**src/rtl/mul_arbiter.sv**
```systemverilog
// Round-robin arbiter feeding one shared Q-format multiplier. Two register
// stages: S1 captures the granted operands, S2 holds the rounded, saturated product.
module mul_arbiter #(
  parameter int NUM_REQ = 4,
  parameter int WIDTH   = 16,
  parameter int FRAC    = 13,
  parameter int TAG_W   = 2
) (
  input  logic                       clk,
  input  logic                       rst,
  input  logic [NUM_REQ-1:0]         req_valid,
  output logic [NUM_REQ-1:0]         req_ready,
  input  logic [NUM_REQ*WIDTH-1:0]   req_a,
  input  logic [NUM_REQ*WIDTH-1:0]   req_b,
  output logic                       resp_valid,
  input  logic                       resp_ready,
  output logic [WIDTH-1:0]           resp_data,
  output logic [TAG_W-1:0]           resp_tag,
  output logic                       resp_sat
);

  localparam logic [TAG_W-1:0] LAST_RST = TAG_W'(NUM_REQ - 1);
  localparam logic signed [2*WIDTH-1:0] RND   = (2*WIDTH)'(1) << (FRAC - 1);
  localparam logic signed [2*WIDTH-1:0] MAX_Q = {{(WIDTH+1){1'b0}}, {(WIDTH-1){1'b1}}};
  localparam logic signed [2*WIDTH-1:0] MIN_Q = {{(WIDTH+1){1'b1}}, {(WIDTH-1){1'b0}}};

  logic [TAG_W-1:0]   last;
  logic [TAG_W-1:0]   grant_idx;
  logic               found;
  logic               stall;
  logic               handshake;
  logic [NUM_REQ-1:0] grant;

  logic               s1_valid;
  logic [WIDTH-1:0]   s1_a;
  logic [WIDTH-1:0]   s1_b;
  logic [TAG_W-1:0]   s1_tag;

  logic [WIDTH-1:0] a_arr [NUM_REQ];
  logic [WIDTH-1:0] b_arr [NUM_REQ];

  for (genvar i = 0; i < NUM_REQ; i++) begin : g_unpack
    assign a_arr[i] = req_a[i*WIDTH +: WIDTH];
    assign b_arr[i] = req_b[i*WIDTH +: WIDTH];
  end

  function automatic logic [TAG_W-1:0] wrap_idx(input logic [TAG_W-1:0] base, input int k);
    int s;
    s = int'(base) + k;
    if (s >= NUM_REQ) s = s - NUM_REQ;
    return s[TAG_W-1:0];
  endfunction

  // Search starts just after the last granted index and wraps once around.
  always_comb begin
    found     = 1'b0;
    grant_idx = '0;
    for (int k = 1; k <= NUM_REQ; k++) begin
      if (!found && req_valid[wrap_idx(last, k)]) begin
        found     = 1'b1;
        grant_idx = wrap_idx(last, k);
      end
    end
  end

  // Handshake: a transfer happens on a rising edge where valid and ready are both
  // high. Ready may depend on valid; a requester holds its operands and valid
  // until that edge. Ready drops for every requester while the output is stalled.
  assign stall     = resp_valid & ~resp_ready;
  assign handshake = found & ~stall & ~rst;
  assign grant     = found ? (NUM_REQ'(1) << grant_idx) : '0;
  assign req_ready = handshake ? grant : '0;

  logic signed [2*WIDTH-1:0] a_ext, b_ext, prod, rnd, q;
  logic [WIDTH-1:0]          sat_data;
  logic                      sat_flag;

  assign a_ext = {{WIDTH{s1_a[WIDTH-1]}}, s1_a};
  assign b_ext = {{WIDTH{s1_b[WIDTH-1]}}, s1_b};
  assign prod  = a_ext * b_ext;
  assign rnd   = prod + RND;
  assign q     = rnd >>> FRAC;

  // Clamp on the full shifted value so overflow never wraps into range.
  always_comb begin
    sat_data = q[WIDTH-1:0];
    sat_flag = 1'b0;
    if (q > MAX_Q) begin
      sat_data = {1'b0, {(WIDTH-1){1'b1}}};
      sat_flag = 1'b1;
    end else if (q < MIN_Q) begin
      sat_data = {1'b1, {(WIDTH-1){1'b0}}};
      sat_flag = 1'b1;
    end
  end

  always_ff @(posedge clk) begin
    if (rst) begin
      last       <= LAST_RST;
      s1_valid   <= 1'b0;
      s1_a       <= '0;
      s1_b       <= '0;
      s1_tag     <= '0;
      resp_valid <= 1'b0;
      resp_data  <= '0;
      resp_tag   <= '0;
      resp_sat   <= 1'b0;
    end else if (!stall) begin
      s1_valid <= handshake;
      if (handshake) begin
        s1_a   <= a_arr[grant_idx];
        s1_b   <= b_arr[grant_idx];
        s1_tag <= grant_idx;
        last   <= grant_idx;
      end
      resp_valid <= s1_valid;
      resp_data  <= sat_data;
      resp_tag   <= s1_tag;
      resp_sat   <= sat_flag;
    end
  end

endmodule

```
**config.mk**
```make
export PLATFORM = ihp-sg13g2
export DESIGN_NAME = mul_arbiter
export DESIGN_NICKNAME = d
export VERILOG_FILES = /design/src/rtl/mul_arbiter.sv
export SDC_FILE = /design/constraint.sdc
export NUM_CORES = 1
export LEC_CHECK = 0
export BUFFER_PORTS_ARGS = -buffer_cell sg13g2_buf_2
export CORE_MARGIN = 17
export CORE_UTILIZATION = 60
export DETAILED_ROUTE_END_ITERATION = 8
export PLACE_DENSITY_LB_ADDON = 0.2
export SYNTH_ARGS = -nofsm -noshare
export SYNTH_HDL_FRONTEND = slang
export SYNTH_SLANG_ARGS = --single-unit
```
**constraint.sdc**
```tcl
create_clock -name clk -period 4.9 [get_ports clk]
set_input_delay 0.245 -clock clk [delete_from_list [all_inputs] [get_ports clk]]
set_output_delay 0.245 -clock clk [all_outputs]
set_load 0.05 [all_outputs]
```
* Word level (Yosys, flattened, before mapping)
Cells that the tools add are included.
** Operators by class
- Bitwise gates (word level) :: 7
- Multipliers :: 1
- Add/sub/neg operators :: 9
- Mux-type cells :: 32
- Shifts and indexed selects :: 1
- Order comparisons :: 11
- Reductions and logical operators :: 7
** Operators with widths (count)
- two-way mux 16 bit :: 6
- binary-select mux 16 bit (select 2 bit) :: 2
- adder 32 x 14 -> 32 bit, second input constant :: 1
- multiplier 16 x 16 -> 32 bit :: 1
- greater-than comparator 19 x 16 -> 1 bit, second input constant :: 1
- less-than comparator 19 x 16 -> 1 bit, second input constant :: 1
- two-way mux 2 bit :: 8
- greater-or-equal comparator 3 bit, second input constant :: 4
- less-than comparator 2 x 3 -> 1 bit, second input constant :: 4
- two-way mux 1 bit :: 10
- binary-select mux 1 bit (select 2 bit) :: 4
- two-way mux 4 bit :: 2
- subtractor 2 x 1 -> 2 bit, second input constant :: 4
- adder 2 x 2 -> 3 bit, second input constant :: 2
- adder 2 x 3 -> 4 bit, second input constant :: 1
- greater-or-equal comparator 4 x 3 -> 1 bit, second input constant :: 1
- left shift 1 x 2 -> 4 bit, first input constant :: 1
- adder 2 x 1 -> 3 bit, second input constant :: 1
- bitwise AND 1 bit :: 3
- logical AND 1 bit :: 3
- logical NOT 1 bit :: 3
- inverter 1 bit :: 3
- inverter 2 -> 3 bit :: 1
- AND reduction 2 bit :: 1
** Storage, ports and cells
- Input port bits :: 135
- Logic and storage cells :: 77
- Output and inout bits :: 24
- Flip-flop bits (word level) :: 57

* Longest topological paths before layout
Gate-level depths: netlist of run 1.
- Word-level depth :: 19
- Gate-level depth with buffers :: 39
- Mapped depth without buffers :: 25

* Least setup slack after synthesis of run 1
OpenSTA, ideal clock, no wires.
- Kind :: reg2reg
- Start :: reg s1_b[7]
- End :: reg resp_data[0]
- Buffers on the path :: 12
- Library setup time :: 121 ps
- Data required time :: 4779 ps
- Arrival time :: 4050 ps
- Period minus slack after synthesis :: 4170 ps
- Stages on the path, launching flop included :: 38
- Path slack :: 730 ps
- Cells stage by stage :: dfrbpq_1 > buf_8 > buf_8 > buf_8 > buf_8 > nand2_1 > xor2_1 > xnor2_1 > a21o_1 > and4_1 > nor2_1 > xor2_1 > xnor2_1 > mux2_1 > nor4_2 > xor2_1 > xnor2_1 > buf_4 > (+2 left out) > o21ai_1 > buf_2 > o21ai_1 > a221oi_1 > o21ai_1 > buf_4 > a21o_2 > buf_8 > a21o_2 > buf_8 > and2_1 > buf_4 > nor3_2 > nand3b_1 > buf_2 > nand3_1 > buf_4 > nand3_1
** On the way
- Word-level cells in the longest chain between the ends :: 5
- Elaborated cells between the ends (all ways) :: 6
- Classes of those cells :: add/sub: 1; mul: 1; order compare: 2; mux: 2
** RTL lines
- start, declared :: line 36 : logic [WIDTH-1:0] s1_b;
- start signal, assigned :: line 112 : s1_b <= b_arr[grant_idx];
- multiplier 16 x 16 -> 32 bit (*) :: line 80 : assign prod = a_ext * b_ext;
- adder 32 x 14 -> 32 bit (*) :: line 81 : assign rnd = prod + RND;
- less-than comparator 19 x 16 -> 1 bit :: line 91 : end else if (q < MIN_Q) begin
- two-way mux 16 bit :: line 91
- two-way mux 16 bit (*) :: line 88 : if (q > MAX_Q) begin
- end signal, assigned :: line 117 : resp_data <= sat_data;
- end, declared :: line 17 : output logic [WIDTH-1:0] resp_data,
Mark *: on every way between the ends. The rest lies on a longest branch, timed or not.
A chain may end at the register's enable or synchronous reset.

* Final worst setup path of run 1
- Start :: reg s1_a[4]
- End :: reg resp_data[14]
** On the way
- Word-level cells in the longest chain between the ends :: 5
- Elaborated cells between the ends (all ways) :: 6
- Classes of those cells :: add/sub: 1; mul: 1; order compare: 2; mux: 2
** RTL lines
- start, declared :: line 35 : logic [WIDTH-1:0] s1_a;
- start signal, assigned :: line 111 : s1_a <= a_arr[grant_idx];
- multiplier 16 x 16 -> 32 bit (*) :: line 80
- adder 32 x 14 -> 32 bit (*) :: line 81
- less-than comparator 19 x 16 -> 1 bit :: line 91
- two-way mux 16 bit :: line 91
- two-way mux 16 bit (*) :: line 88
Marks and branches as above.

==> results of run 1 <==
-- cells by family after synthesis --
logic type | after synthesis
compound gates | 650
flops | 57
xor+xnor | 499
other cells | 1
simple gates | 1214
buf+inv | 378
mux | 53
-- state kept, by name, indices dropped and copies added, names as in the netlist --
register	flops
resp_data	16
resp_sat	1
s1_b	16
last	2
resp_valid	1
s1_a	16
s1_tag	2
resp_tag	2
s1_valid	1
-- power by group through the flow --
stage	logic, W	registers, W	clock network (W)
5_1_grt	0.00921	0.000967	0.000745
2_1_floorplan	0.00673	0.000993	0
3_5_place_dp	0.00787	0.000954	0
6_report	0.00843	0.000954	0.000717
3_3_place_gp	0.00762	0.000950	0
4_1_cts	0.00791	0.000949	0.000720
-- layer usage --
| metal | vias to the layer above | GRT usage (%) |
|---|---|---|
| Metal1 | 10100 | - |
| Metal2 | 9345 | 36.9 |
| Metal3 | 1062 | 21.0 |
| Metal4 | 13 | 0.750 |
| Metal5 | - | 0 |
-- synth_stat cells, types with 61 or more instances --
cell / instances
nand2_1: 443
xnor2_1: 369
o21ai_1: 288
nor2_1: 190
a21oi_1: 167
buf_1: 142
xor2_1: 130
nand3_1: 86
a21o_1: 78
nand2b_1: 77
and2_1: 76
inv_1: 70
a22oi_1: 69
buf_2: 68
or2_1: 68
nand4_1: 63
nor3_1: 61
-- worst max-delay path: cells and delay by family (launching register included) --
| family | cells | cell delay, ns |
|---|---|---|
| AO/OA/AOI/OAI | 12 | 1.58 |
| AND/OR/NAND/NOR | 8 | 1.04 |
| buffers and inverters | 7 | 0.85 |
| XOR/XNOR | 3 | 0.48 |
| flip-flops | 1 | 0.27 |
| multiplexers | 1 | 0.20 |
-- worst min-delay path by stage --
stage | slack (ns) | end | start
after floorplan | 0.27 | resp_valid | s1_valid
after global placement | 0.28 | resp_data[14] | resp_data[14]
after detailed placement | 0.28 | resp_data[14] | resp_data[14]
after CTS | 0.21 | resp_data[14] | rst
after global routing | 0.22 | resp_data[14] | rst
final | 0.24 | resp_data[14] | rst
-- final cells by class --
class | count | area (um^2)
Clock buffer | 17 | 749
Clock inverter | 7 | 38.1
Fill cell | 3067 | 19200
Inverter | 71 | 390
Multi-Input combinational cell | 2416 | 25900
Sequential cell | 57 | 2820
Tie cell | 57 | 414
Timing Repair Buffer | 512 | 4190
-- repair_timing --
item / CTS / global route
endpoints found under the setup margin: 0 / 17
gates resized for setup: 0 / 65
endpoints found under the hold margin: 0 / 0
setup buffers: 0 / 108
-- through the flow --
step	cells	total power [W]	utilization [%]	area [um^2]	hold WS [ns]
5_1_grt	3137	0.0109	64.3	34500	0.216
3_3_place_gp	3005	0.00857	60.8	32700	0.278
2_1_floorplan	2908	0.00773	-	33100	0.271
3_5_place_dp	3005	0.00882	60.8	32700	0.278
6_report	3137	0.0101	64.3	34500	0.238
4_1_cts	3029	0.00958	62.3	33400	0.210
==> summary.md, run 1 <==
| Metric | Value |
|---|---|
| Clk root buf | `buf_8` |
| Drt total wl | `81,200 um` |
| Ant. Diodes | `0` |
| Top layer in use | `Metal5` |
| Floorplan row count | `61` |
| Worst hold-check path type | `in2reg` |
| Final ANT Viol Nets | `0` |
| Tcrit/Tclk final | `93.1%` |
| Leakage power | `1350 nW` |
| Worst hold stages | `3` |
| Hold_buf cts | `0` |
| Mux contribution to synthesized area | `4.95%` |
| Power Dens Cells | `293 nW/um^2` |
| Clock power share | `7.1%` |
| Clock buffer depth | `2` |
| Core Area | `53,700 um^2` |
| Critical Path Start | `s1_a[4]` |
| P_sw | `0.00518 W` |
| Commonest non-fill, non-tap cells in the layout | `442 x nand2_1, 369 x xnor2_1, 288 x o21ai_1, 274 x buf_1, 231 x buf_2` |
| # Taps | `0` |
| CP max-delay cell | `dfrbpq_1` |
| Total GRT Usage | `14.2%` |
| Initial antenna violation count | `0` |
| Routed length per instance | `25.9 um` |
| H-tree Lvls | `4` |
| Setup TNS | `0 ns` |
| Number of global-route vias before repair | `18,600` |
| Routed length on Metal4 | `7280 um` |
| Syn. warnings | `1` |
| Top cell type's share of synthesized area | `16.4%` |
| Post-Syn Instances | `2,852` |
| Total clock sinks | `57` |
| Combinational cell fraction of total power | `83.5%` |
| CP Max Fanout | `8` |
| DRT iter0 DRCs | `1,607` |
| Largest net degree at the start of global routing | `17` |
| Sw Share | `51.3%` |
| Initial Util | `60.9%` |
| Post-DP HPWL | `67,400 um` |
| Status | `complete, but fails checks` |
| Place WS | `0.0602 ns` |
| Syn avg cell area | `11.5 um^2` |
| Synthesis-to-layout area growth | `5.47%` |
| Number of library cell types mapped by synthesis | `41` |
| Compound-cell area share of the yosys netlist | `20.1%` |
| Maxcap violations | `0` |
| PortBufs | `158` |
| Num ports | `159` |
| Clock Latency Late Sink | `0.30 ns` |
| Fin crit period | `4.56 ns` |
| CTS tree | `done` |
| Vias | `20,500` |
| Data required, critical path | `5.07 ns` |
| Internal Power | `0.00492 W` |
| F_max | `219 MHz` |
| Layout cell share with drive strength beyond 1 | `10.1%` |
| Die X | `267 um` |
| Die height | `267 um` |
| Largest family of logic cells by synthesized area | `simple AND/OR/NAND/NOR gates` |
| Reg clk slew, reported paths | `0.03 ns` |
| Metal3 layer wire length in the routed design | `34,000 um` |
| GPL Wtd Cong | `0.665` |
| Max_slew headroom | `60.6%` |
| R2r endpoint | `resp_data[14]` |
| Critical path type | `reg2reg` |
| Area leader, netlist | `xnor2_1` |
| Mapped cell area | `32,700 um^2` |
| Max-fanout violation count | `1` |
| Sequential share of power | `9.4%` |
| CP arrival | `4.73 ns` |
| Xor and xnor area share after synthesis | `22.1%` |
| Simple-gate area share of the yosys netlist | `31.7%` |
| Die area | `71,500 um^2` |
| Wire length on Metal2 | `39,900 um` |
| CP peak stage delay | `0.27 ns` |
| Tightest Pin Transition | `0.988 ns` |
| Primary FF master, synth | `dfrbpq_1` |
| Violated checks | `max-fanout violations` |
| Synth top area cells | `xnor2_1 16%, nand2_1 9.8%, dfrbpq_1 8.5%` |
| Final worst slack | `0.340 ns` |
| Hold Vio Cnt, Final | `0` |
| Final Max Tran Viols | `0` |
| Maximum vdd drop | `6.22 mV` |
| Nets@finish | `3,267` |
| R2R cell count | `31` |
| Startpoint Class | `flip-flop` |
| Fin Clk Skew | `0.00653 ns` |
| Post-DR vias/cell | `6.55` |
| Commonest non-fill, non-tap cell in the layout | `nand2_1` |
| Reg-to-reg startpoint | `s1_a[4]` |
| Final setup vio count | `0` |
| TritonRoute pass-1 iters | `5` |
| FF-to-FF setup slack | `0.34 ns` |
| Critical Path End Type | `flip-flop` |
| CTS buffer count | `17` |
| Yosys reg bits | `57` |
| Global-route wire length before repair | `123,000 um` |
| Sequential share of the synthesized area | `8.54%` |
| DRC Markers | `0` |
| Critical path endpoint | `resp_data[14]` |
| Grt ovf | `0` |
No activity file was read; power rests on OpenSTA's default activity.
==> run 2, diff against run 1 <==
--- a/config.mk
+++ b/config.mk
@@ -5,10 +5,10 @@
 export SDC_FILE = /design/constraint.sdc
 export NUM_CORES = 1
 export LEC_CHECK = 0
-export BUFFER_PORTS_ARGS = -buffer_cell sg13g2_buf_2
 export CORE_MARGIN = 17
 export CORE_UTILIZATION = 60
 export DETAILED_ROUTE_END_ITERATION = 8
+export DONT_BUFFER_PORTS = 1
 export PLACE_DENSITY_LB_ADDON = 0.2
 export SYNTH_ARGS = -nofsm -noshare
 export SYNTH_HDL_FRONTEND = slang
==> constraint.sdc (replaced) <==
create_clock -name clk -period 5.1 [get_ports clk]
set_input_delay 0.255 -clock clk [delete_from_list [all_inputs] [get_ports clk]]
set_output_delay 0.255 -clock clk [all_outputs]
set_load 0.05 [all_outputs]
==> summary.md, run 2 (synthesized netlist as in run 1, its figures left out) <==
| Metric | Value |
|---|---|
| Internal Power | `0.00460 W` |
| Maxcap violations | `0` |
| Final ANT Viol Nets | `0` |
| Critical Path End Type | `flip-flop` |
| CP max-delay cell | `dfrbpq_1` |
| Fin Clk Skew | `0.00784 ns` |
| Die height | `267 um` |
| Total GRT Usage | `13.7%` |
| Clock power share | `7.3%` |
| Violated checks | `max-fanout violations` |
| Max-fanout violation count | `1` |
| Worst hold-check path type | `in2reg` |
| Tcrit/Tclk final | `94.6%` |
| Core Area | `53,700 um^2` |
| Wire length on Metal2 | `39,600 um` |
| Clk root buf | `buf_8` |
| Fillers | `3,121` |
| Post-DP HPWL | `64,600 um` |
| GPL Wtd Cong | `0.798` |
| Critical Path Start | `s1_b[1]` |
| CP arrival | `5.00 ns` |
| Number of global-route vias before repair | `17,600` |
| Post-route cell area | `32,600 um^2` |
| Tightest Pin Transition | `0.951 ns` |
| Ant. Diodes | `0` |
| Critical path endpoint | `resp_data[9]` |
| R2r endpoint | `resp_data[9]` |
| Startpoint Class | `flip-flop` |
| DRT iter0 DRCs | `1,663` |
| CTS buffer count | `17` |
| PortBufs | `0` |
| DRC Markers | `0` |
| Commonest non-fill, non-tap cells in the layout | `443 x nand2_1, 369 x xnor2_1, 288 x o21ai_1, 240 x buf_1, 190 x nor2_1` |
| Synthesis-to-layout area growth | `-0.471%` |
| Leakage power | `1450 nW` |
| Drt total wl | `78,000 um` |
| Power Dens Cells | `291 nW/um^2` |
| Hold Vio Cnt, Final | `0` |
| Final Max Tran Viols | `0` |
| P_sw | `0.00487 W` |
| Total clock sinks | `57` |
| CP Max Fanout | `8` |
| Post-DP Area | `30,900 um^2` |
| Layout cell share with drive strength beyond 1 | `3.77%` |
| Clock buffer depth | `2` |
| Maximum vdd drop | `8.49 mV` |
| Die area | `71,500 um^2` |
| Status | `complete, but fails checks` |
| CP peak stage delay | `0.27 ns` |
| Sw Share | `51.4%` |
| Sequential share of power | `10.7%` |
| Num ports | `159` |
| Nets@finish | `3,049` |
| Grt ovf | `0` |
| TritonRoute pass-1 iters | `5` |
| Data required, critical path | `5.27 ns` |
| Final Non-Filler Cells | `2,919` |
| R2R cell count | `34` |
| Vias | `19,600` |
| Metal3 layer wire length in the routed design | `31,100 um` |
| Clock Latency Late Sink | `0.30 ns` |
| Routed length per instance | `26.7 um` |
| # Taps | `0` |
| Combinational cell fraction of total power | `82.0%` |
| Max_slew headroom | `62.1%` |
| Die X | `267 um` |
| Reg clk slew, reported paths | `0.03 ns` |
| Final setup vio count | `0` |
| Fin crit period | `4.82 ns` |
| CTS tree | `done` |
| Reg-to-reg startpoint | `s1_b[1]` |
| Regs by FF count | `resp_data (16), s1_a (16), s1_b (16)` |
| Commonest non-fill, non-tap cell in the layout | `nand2_1` |
| Initial antenna violation count | `0` |
| Largest net degree at the start of global routing | `47` |
| FF-to-FF setup slack | `0.28 ns` |
| F_max | `207 MHz` |
| Placed insts | `2,801` |
| H-tree Lvls | `4` |
| Critical path type | `reg2reg` |
| Global-route wire length before repair | `118,000 um` |
| Floorplan row count | `61` |
| Initial Util | `60.9%` |
| Post-DR vias/cell | `6.73` |
| Routed length on Metal4 | `7350 um` |
==> run 2: cell count changes in the layout (fill, tap and decap cells not counted), moves of 3 or more <==
| cell | previous run | this run |
|---|---|---|
| buf_2 | 231 | 41 |
| dfrbpq_1 | 44 | 56 |
| nor4_1 | 14 | 18 |
| buf_8 | 2 | 5 |
| dfrbpq_2 | 13 | 1 |
| nor4_2 | 6 | 2 |
| buf_1 | 274 | 240 |
==> run 2: what timing repair did <==
action,CTS,global route
hold endpoints to repair,2,0
hold buffers,2,0
setup buffers,0,92
setup endpoints to repair,0,17
gates resized for setup,0,18
==> run 2: cell type report <==
cell class                 count  area, um^2  share of cell area [%]
clock inverter                 7        38.1                   0.117
inverter                      71         388                    1.19
timing repair buffer         294        2340                    7.20
tie                           57         414                    1.27
sequential                    57        2790                    8.58
clock buffer                  17         749                    2.30
multi-input combinational   2416       25800                    79.3
==> run 2: through the flow <==
step | hold slack, ns | utilization (%) | power (W) | setup WS [ns] | TNS (ns)
after floorplan | 0.271 | - | 0.00742 | 0.930 | 0
after global placement | 0.272 | 57.6 | 0.00800 | 0.326 | 0
after detailed placement | 0.278 | 57.6 | 0.00822 | 0.0510 | 0
after CTS | 0.00244 | 59.1 | 0.00895 | 0.0448 | 0
after global routing | 0.0135 | 60.6 | 0.0103 | -0.0865 | -0.762
final | 0.0182 | 60.6 | 0.00947 | 0.275 | 0
==> run 2: worst min-delay path by stage <==
stage             start  depth (start not counted)  slack [ns]           end
4_1_cts             rst                          1       0.002    resp_valid
3_5_place_dp   s1_valid                          2        0.28    resp_valid
5_1_grt             rst                          1        0.01  resp_data[5]
3_3_place_gp   s1_valid                          2        0.27    resp_valid
6_report            rst                          1        0.02    resp_valid
2_1_floorplan  s1_valid                          2        0.27    resp_valid
==> run 2: power groups by stage <==
stage	Sequential [W]	Clock [W]	Combinational (W)
floorplan	0.000954	0	0.00647
global placement	0.00102	0	0.00698
detailed placement	0.00102	0	0.00720
CTS	0.00102	0.000700	0.00723
global route	0.00103	0.000721	0.00855
finish	0.00101	0.000687	0.00777
==> run 2: layer usage <==
metal   up-vias  part of all wire [%]  global-route usage (%)
Metal5        -                 0.044                       0
Metal4        4                   9.4                   0.972
Metal3     1034                    40                    19.3
Metal2     8907                    51                    36.6
Metal1     9704                     -                       -
==> run 2: critical path, delay by kind of cell, from the launching register on <==
family / cells / cell delay (ns)
xor gates and xnor gates: 4 / 0.68
AOI/OAI and AO/OA: 11 / 1.53
and+or+nand+nor: 10 / 1.02
buffers and inverters: 9 / 1.21
DFF: 1 / 0.27
==> run 3, diff against run 2 <==
--- a/config.mk
+++ b/config.mk
@@ -10,6 +10,7 @@
 export DETAILED_ROUTE_END_ITERATION = 8
 export DONT_BUFFER_PORTS = 1
 export PLACE_DENSITY_LB_ADDON = 0.2
+export SETUP_SLACK_MARGIN = 0.5
 export SYNTH_ARGS = -nofsm -noshare
 export SYNTH_HDL_FRONTEND = slang
 export SYNTH_SLANG_ARGS = --single-unit
==> summary.md, run 3 (synthesized netlist as in run 1, its figures left out) <==
| Metric | Value |
|---|---|
| Status | `complete, but fails checks` |
| Violated checks | `max-fanout violations` |
| Data required, critical path | `5.28 ns` |
| Initial antenna violation count | `0` |
| Final ANT Viol Nets | `0` |
| Drt total wl | `83,600 um` |
| Final Max Tran Viols | `0` |
| Num ports | `159` |
| Startpoint Class | `flip-flop` |
| Max-fanout violation count | `1` |
| H-tree Lvls | `4` |
| Synthesis-to-layout area growth | `8.82%` |
| Reg clk slew, reported paths | `0.03 ns` |
| Ant. Diodes | `0` |
| Number of global-route vias before repair | `17,900` |
| Placed insts | `2,801` |
| Critical path type | `reg2reg` |
| CP Max Fanout | `8` |
| Tightest Pin Transition | `1.00 ns` |
| Clock buffer depth | `2` |
| Largest net degree at the start of global routing | `47` |
| Total GRT Usage | `13.9%` |
| Die area | `71,500 um^2` |
| Clk root buf | `buf_8` |
| Power Dens Cells | `293 nW/um^2` |
| Vias | `21,200` |
| Post-DR vias/cell | `6.69` |
| CP max-delay cell | `o21ai_1` |
| RSZ-0062 raised after global routing | `true` |
| GPL Wtd Cong | `0.798` |
| Die X | `267 um` |
| Nets@finish | `3,297` |
| Setup TNS | `0 ns` |
| Final setup vio count | `0` |
| Leakage power | `1320 nW` |
| Layout cell share with drive strength beyond 1 | `11.1%` |
| CTS buffer count | `17` |
| Hold Vio Cnt, Final | `0` |
| Clock Latency Late Sink | `0.30 ns` |
| Final Non-Filler Cells | `3,167` |
| Grt ovf | `0` |
| DRT iter0 DRCs | `1,872` |
| Critical Path End Type | `flip-flop` |
| CTS tree | `done` |
| Fin crit period | `4.61 ns` |
| Maxcap violations | `0` |
| Commonest non-fill, non-tap cell in the layout | `nand2_1` |
| Worst hold-check path type | `in2reg` |
| Maximum vdd drop | `15.2 mV` |
| FF/Latch Area | `2840 um^2` |
| Most common cell on crit path | `o21ai_1` |
| Tcrit/Tclk final | `90.4%` |
| Fillers | `2,935` |
| Core Area | `53,700 um^2` |
| CP arrival | `4.79 ns` |
| CP peak stage delay | `0.23 ns` |
| Multi-input logic area | `26,200 um^2` |
| DRC Markers | `0` |
| CP Buf/Inv Count | `7` |
| Fin Clk Skew | `0.00867 ns` |
| Crit path max-delay family | `simple AND/OR/NAND/NOR gates` |
| Routed length per instance | `26.4 um` |
| TritonRoute pass-1 iters | `5` |
| Post-DP HPWL | `64,600 um` |
| PortBufs | `0` |
| Commonest non-fill, non-tap cells in the layout | `414 x nand2_1, 369 x xnor2_1, 359 x buf_1, 288 x o21ai_1, 184 x nor2_1` |
| Floorplan row count | `61` |
| Regs by FF count | `resp_data (16), s1_a (16), s1_b (16)` |
| F_max | `217 MHz` |
| Total clock sinks | `57` |
| Global-route wire length before repair | `120,000 um` |
| # Taps | `0` |
| Initial Util | `60.9%` |
| Die height | `267 um` |
| Max_slew headroom | `59.9%` |
-- run 3: cell type report --
class | count | share of cell area, %
Clock buffer | 17 | 2.11
Clock inverter | 7 | 0.107
Inverter | 71 | 1.10
Multi-Input combinational cell | 2416 | 73.6
Sequential cell | 57 | 7.98
Tie cell | 57 | 1.16
Timing Repair Buffer | 542 | 13.9
-- run 3: final timing paths --
| kind | startpoint | end | slack [ns] | cells after the start |
|---|---|---|---|---|
| hold reg to reg | s1_valid | resp_valid | 0.29 | 2 |
| setup / recovery | s1_b[5] | resp_data[12] | 0.49 | 31 |
| hold / removal | rst | resp_valid | 0.02 | 1 |
| setup reg to reg | s1_b[5] | resp_data[12] | 0.49 | 31 |
-- run 3: stage by stage --
stage | area, um^2 | worst slack, ns | total power, W | hold slack [ns] | utilization (%)
2_1_floorplan | 33100 | 0.930 | 0.00742 | 0.271 | -
3_3_place_gp | 30900 | 0.326 | 0.00800 | 0.272 | 57.6
3_5_place_dp | 30900 | 0.0510 | 0.00822 | 0.278 | 57.6
4_1_cts | 32300 | 0.500 | 0.00924 | 0.00244 | 60.2
5_1_grt | 35600 | 0.158 | 0.0112 | 0.0150 | 66.3
6_report | 35600 | 0.489 | 0.0104 | 0.0181 | 66.3
-- run 3: metal layers --
layer	track usage, %	vias to the layer above	routed length [um]
Metal1	-	10200	-
Metal2	37.1	9696	42100
Metal3	19.5	1266	32600
Metal4	1.01	8	8890
Metal5	0	-	21
-- run 3: timing repair --
action,CTS,global route
pin swaps,47,245
setup buffers,68,272
hold endpoints to repair,2,0
gates resized for setup,19,271
hold buffers,2,0
setup endpoints to repair,17,17
-- run 3: where the power goes --
group | switching (W) | internal (W) | total (W)
Clock | 0.000215 | 0.000473 | 0.000690
Sequential | 0.000194 | 0.000834 | 0.00103
Combinational | 0.00485 | 0.00386 | 0.00871
Total | 0.00526 | 0.00516 | 0.0104
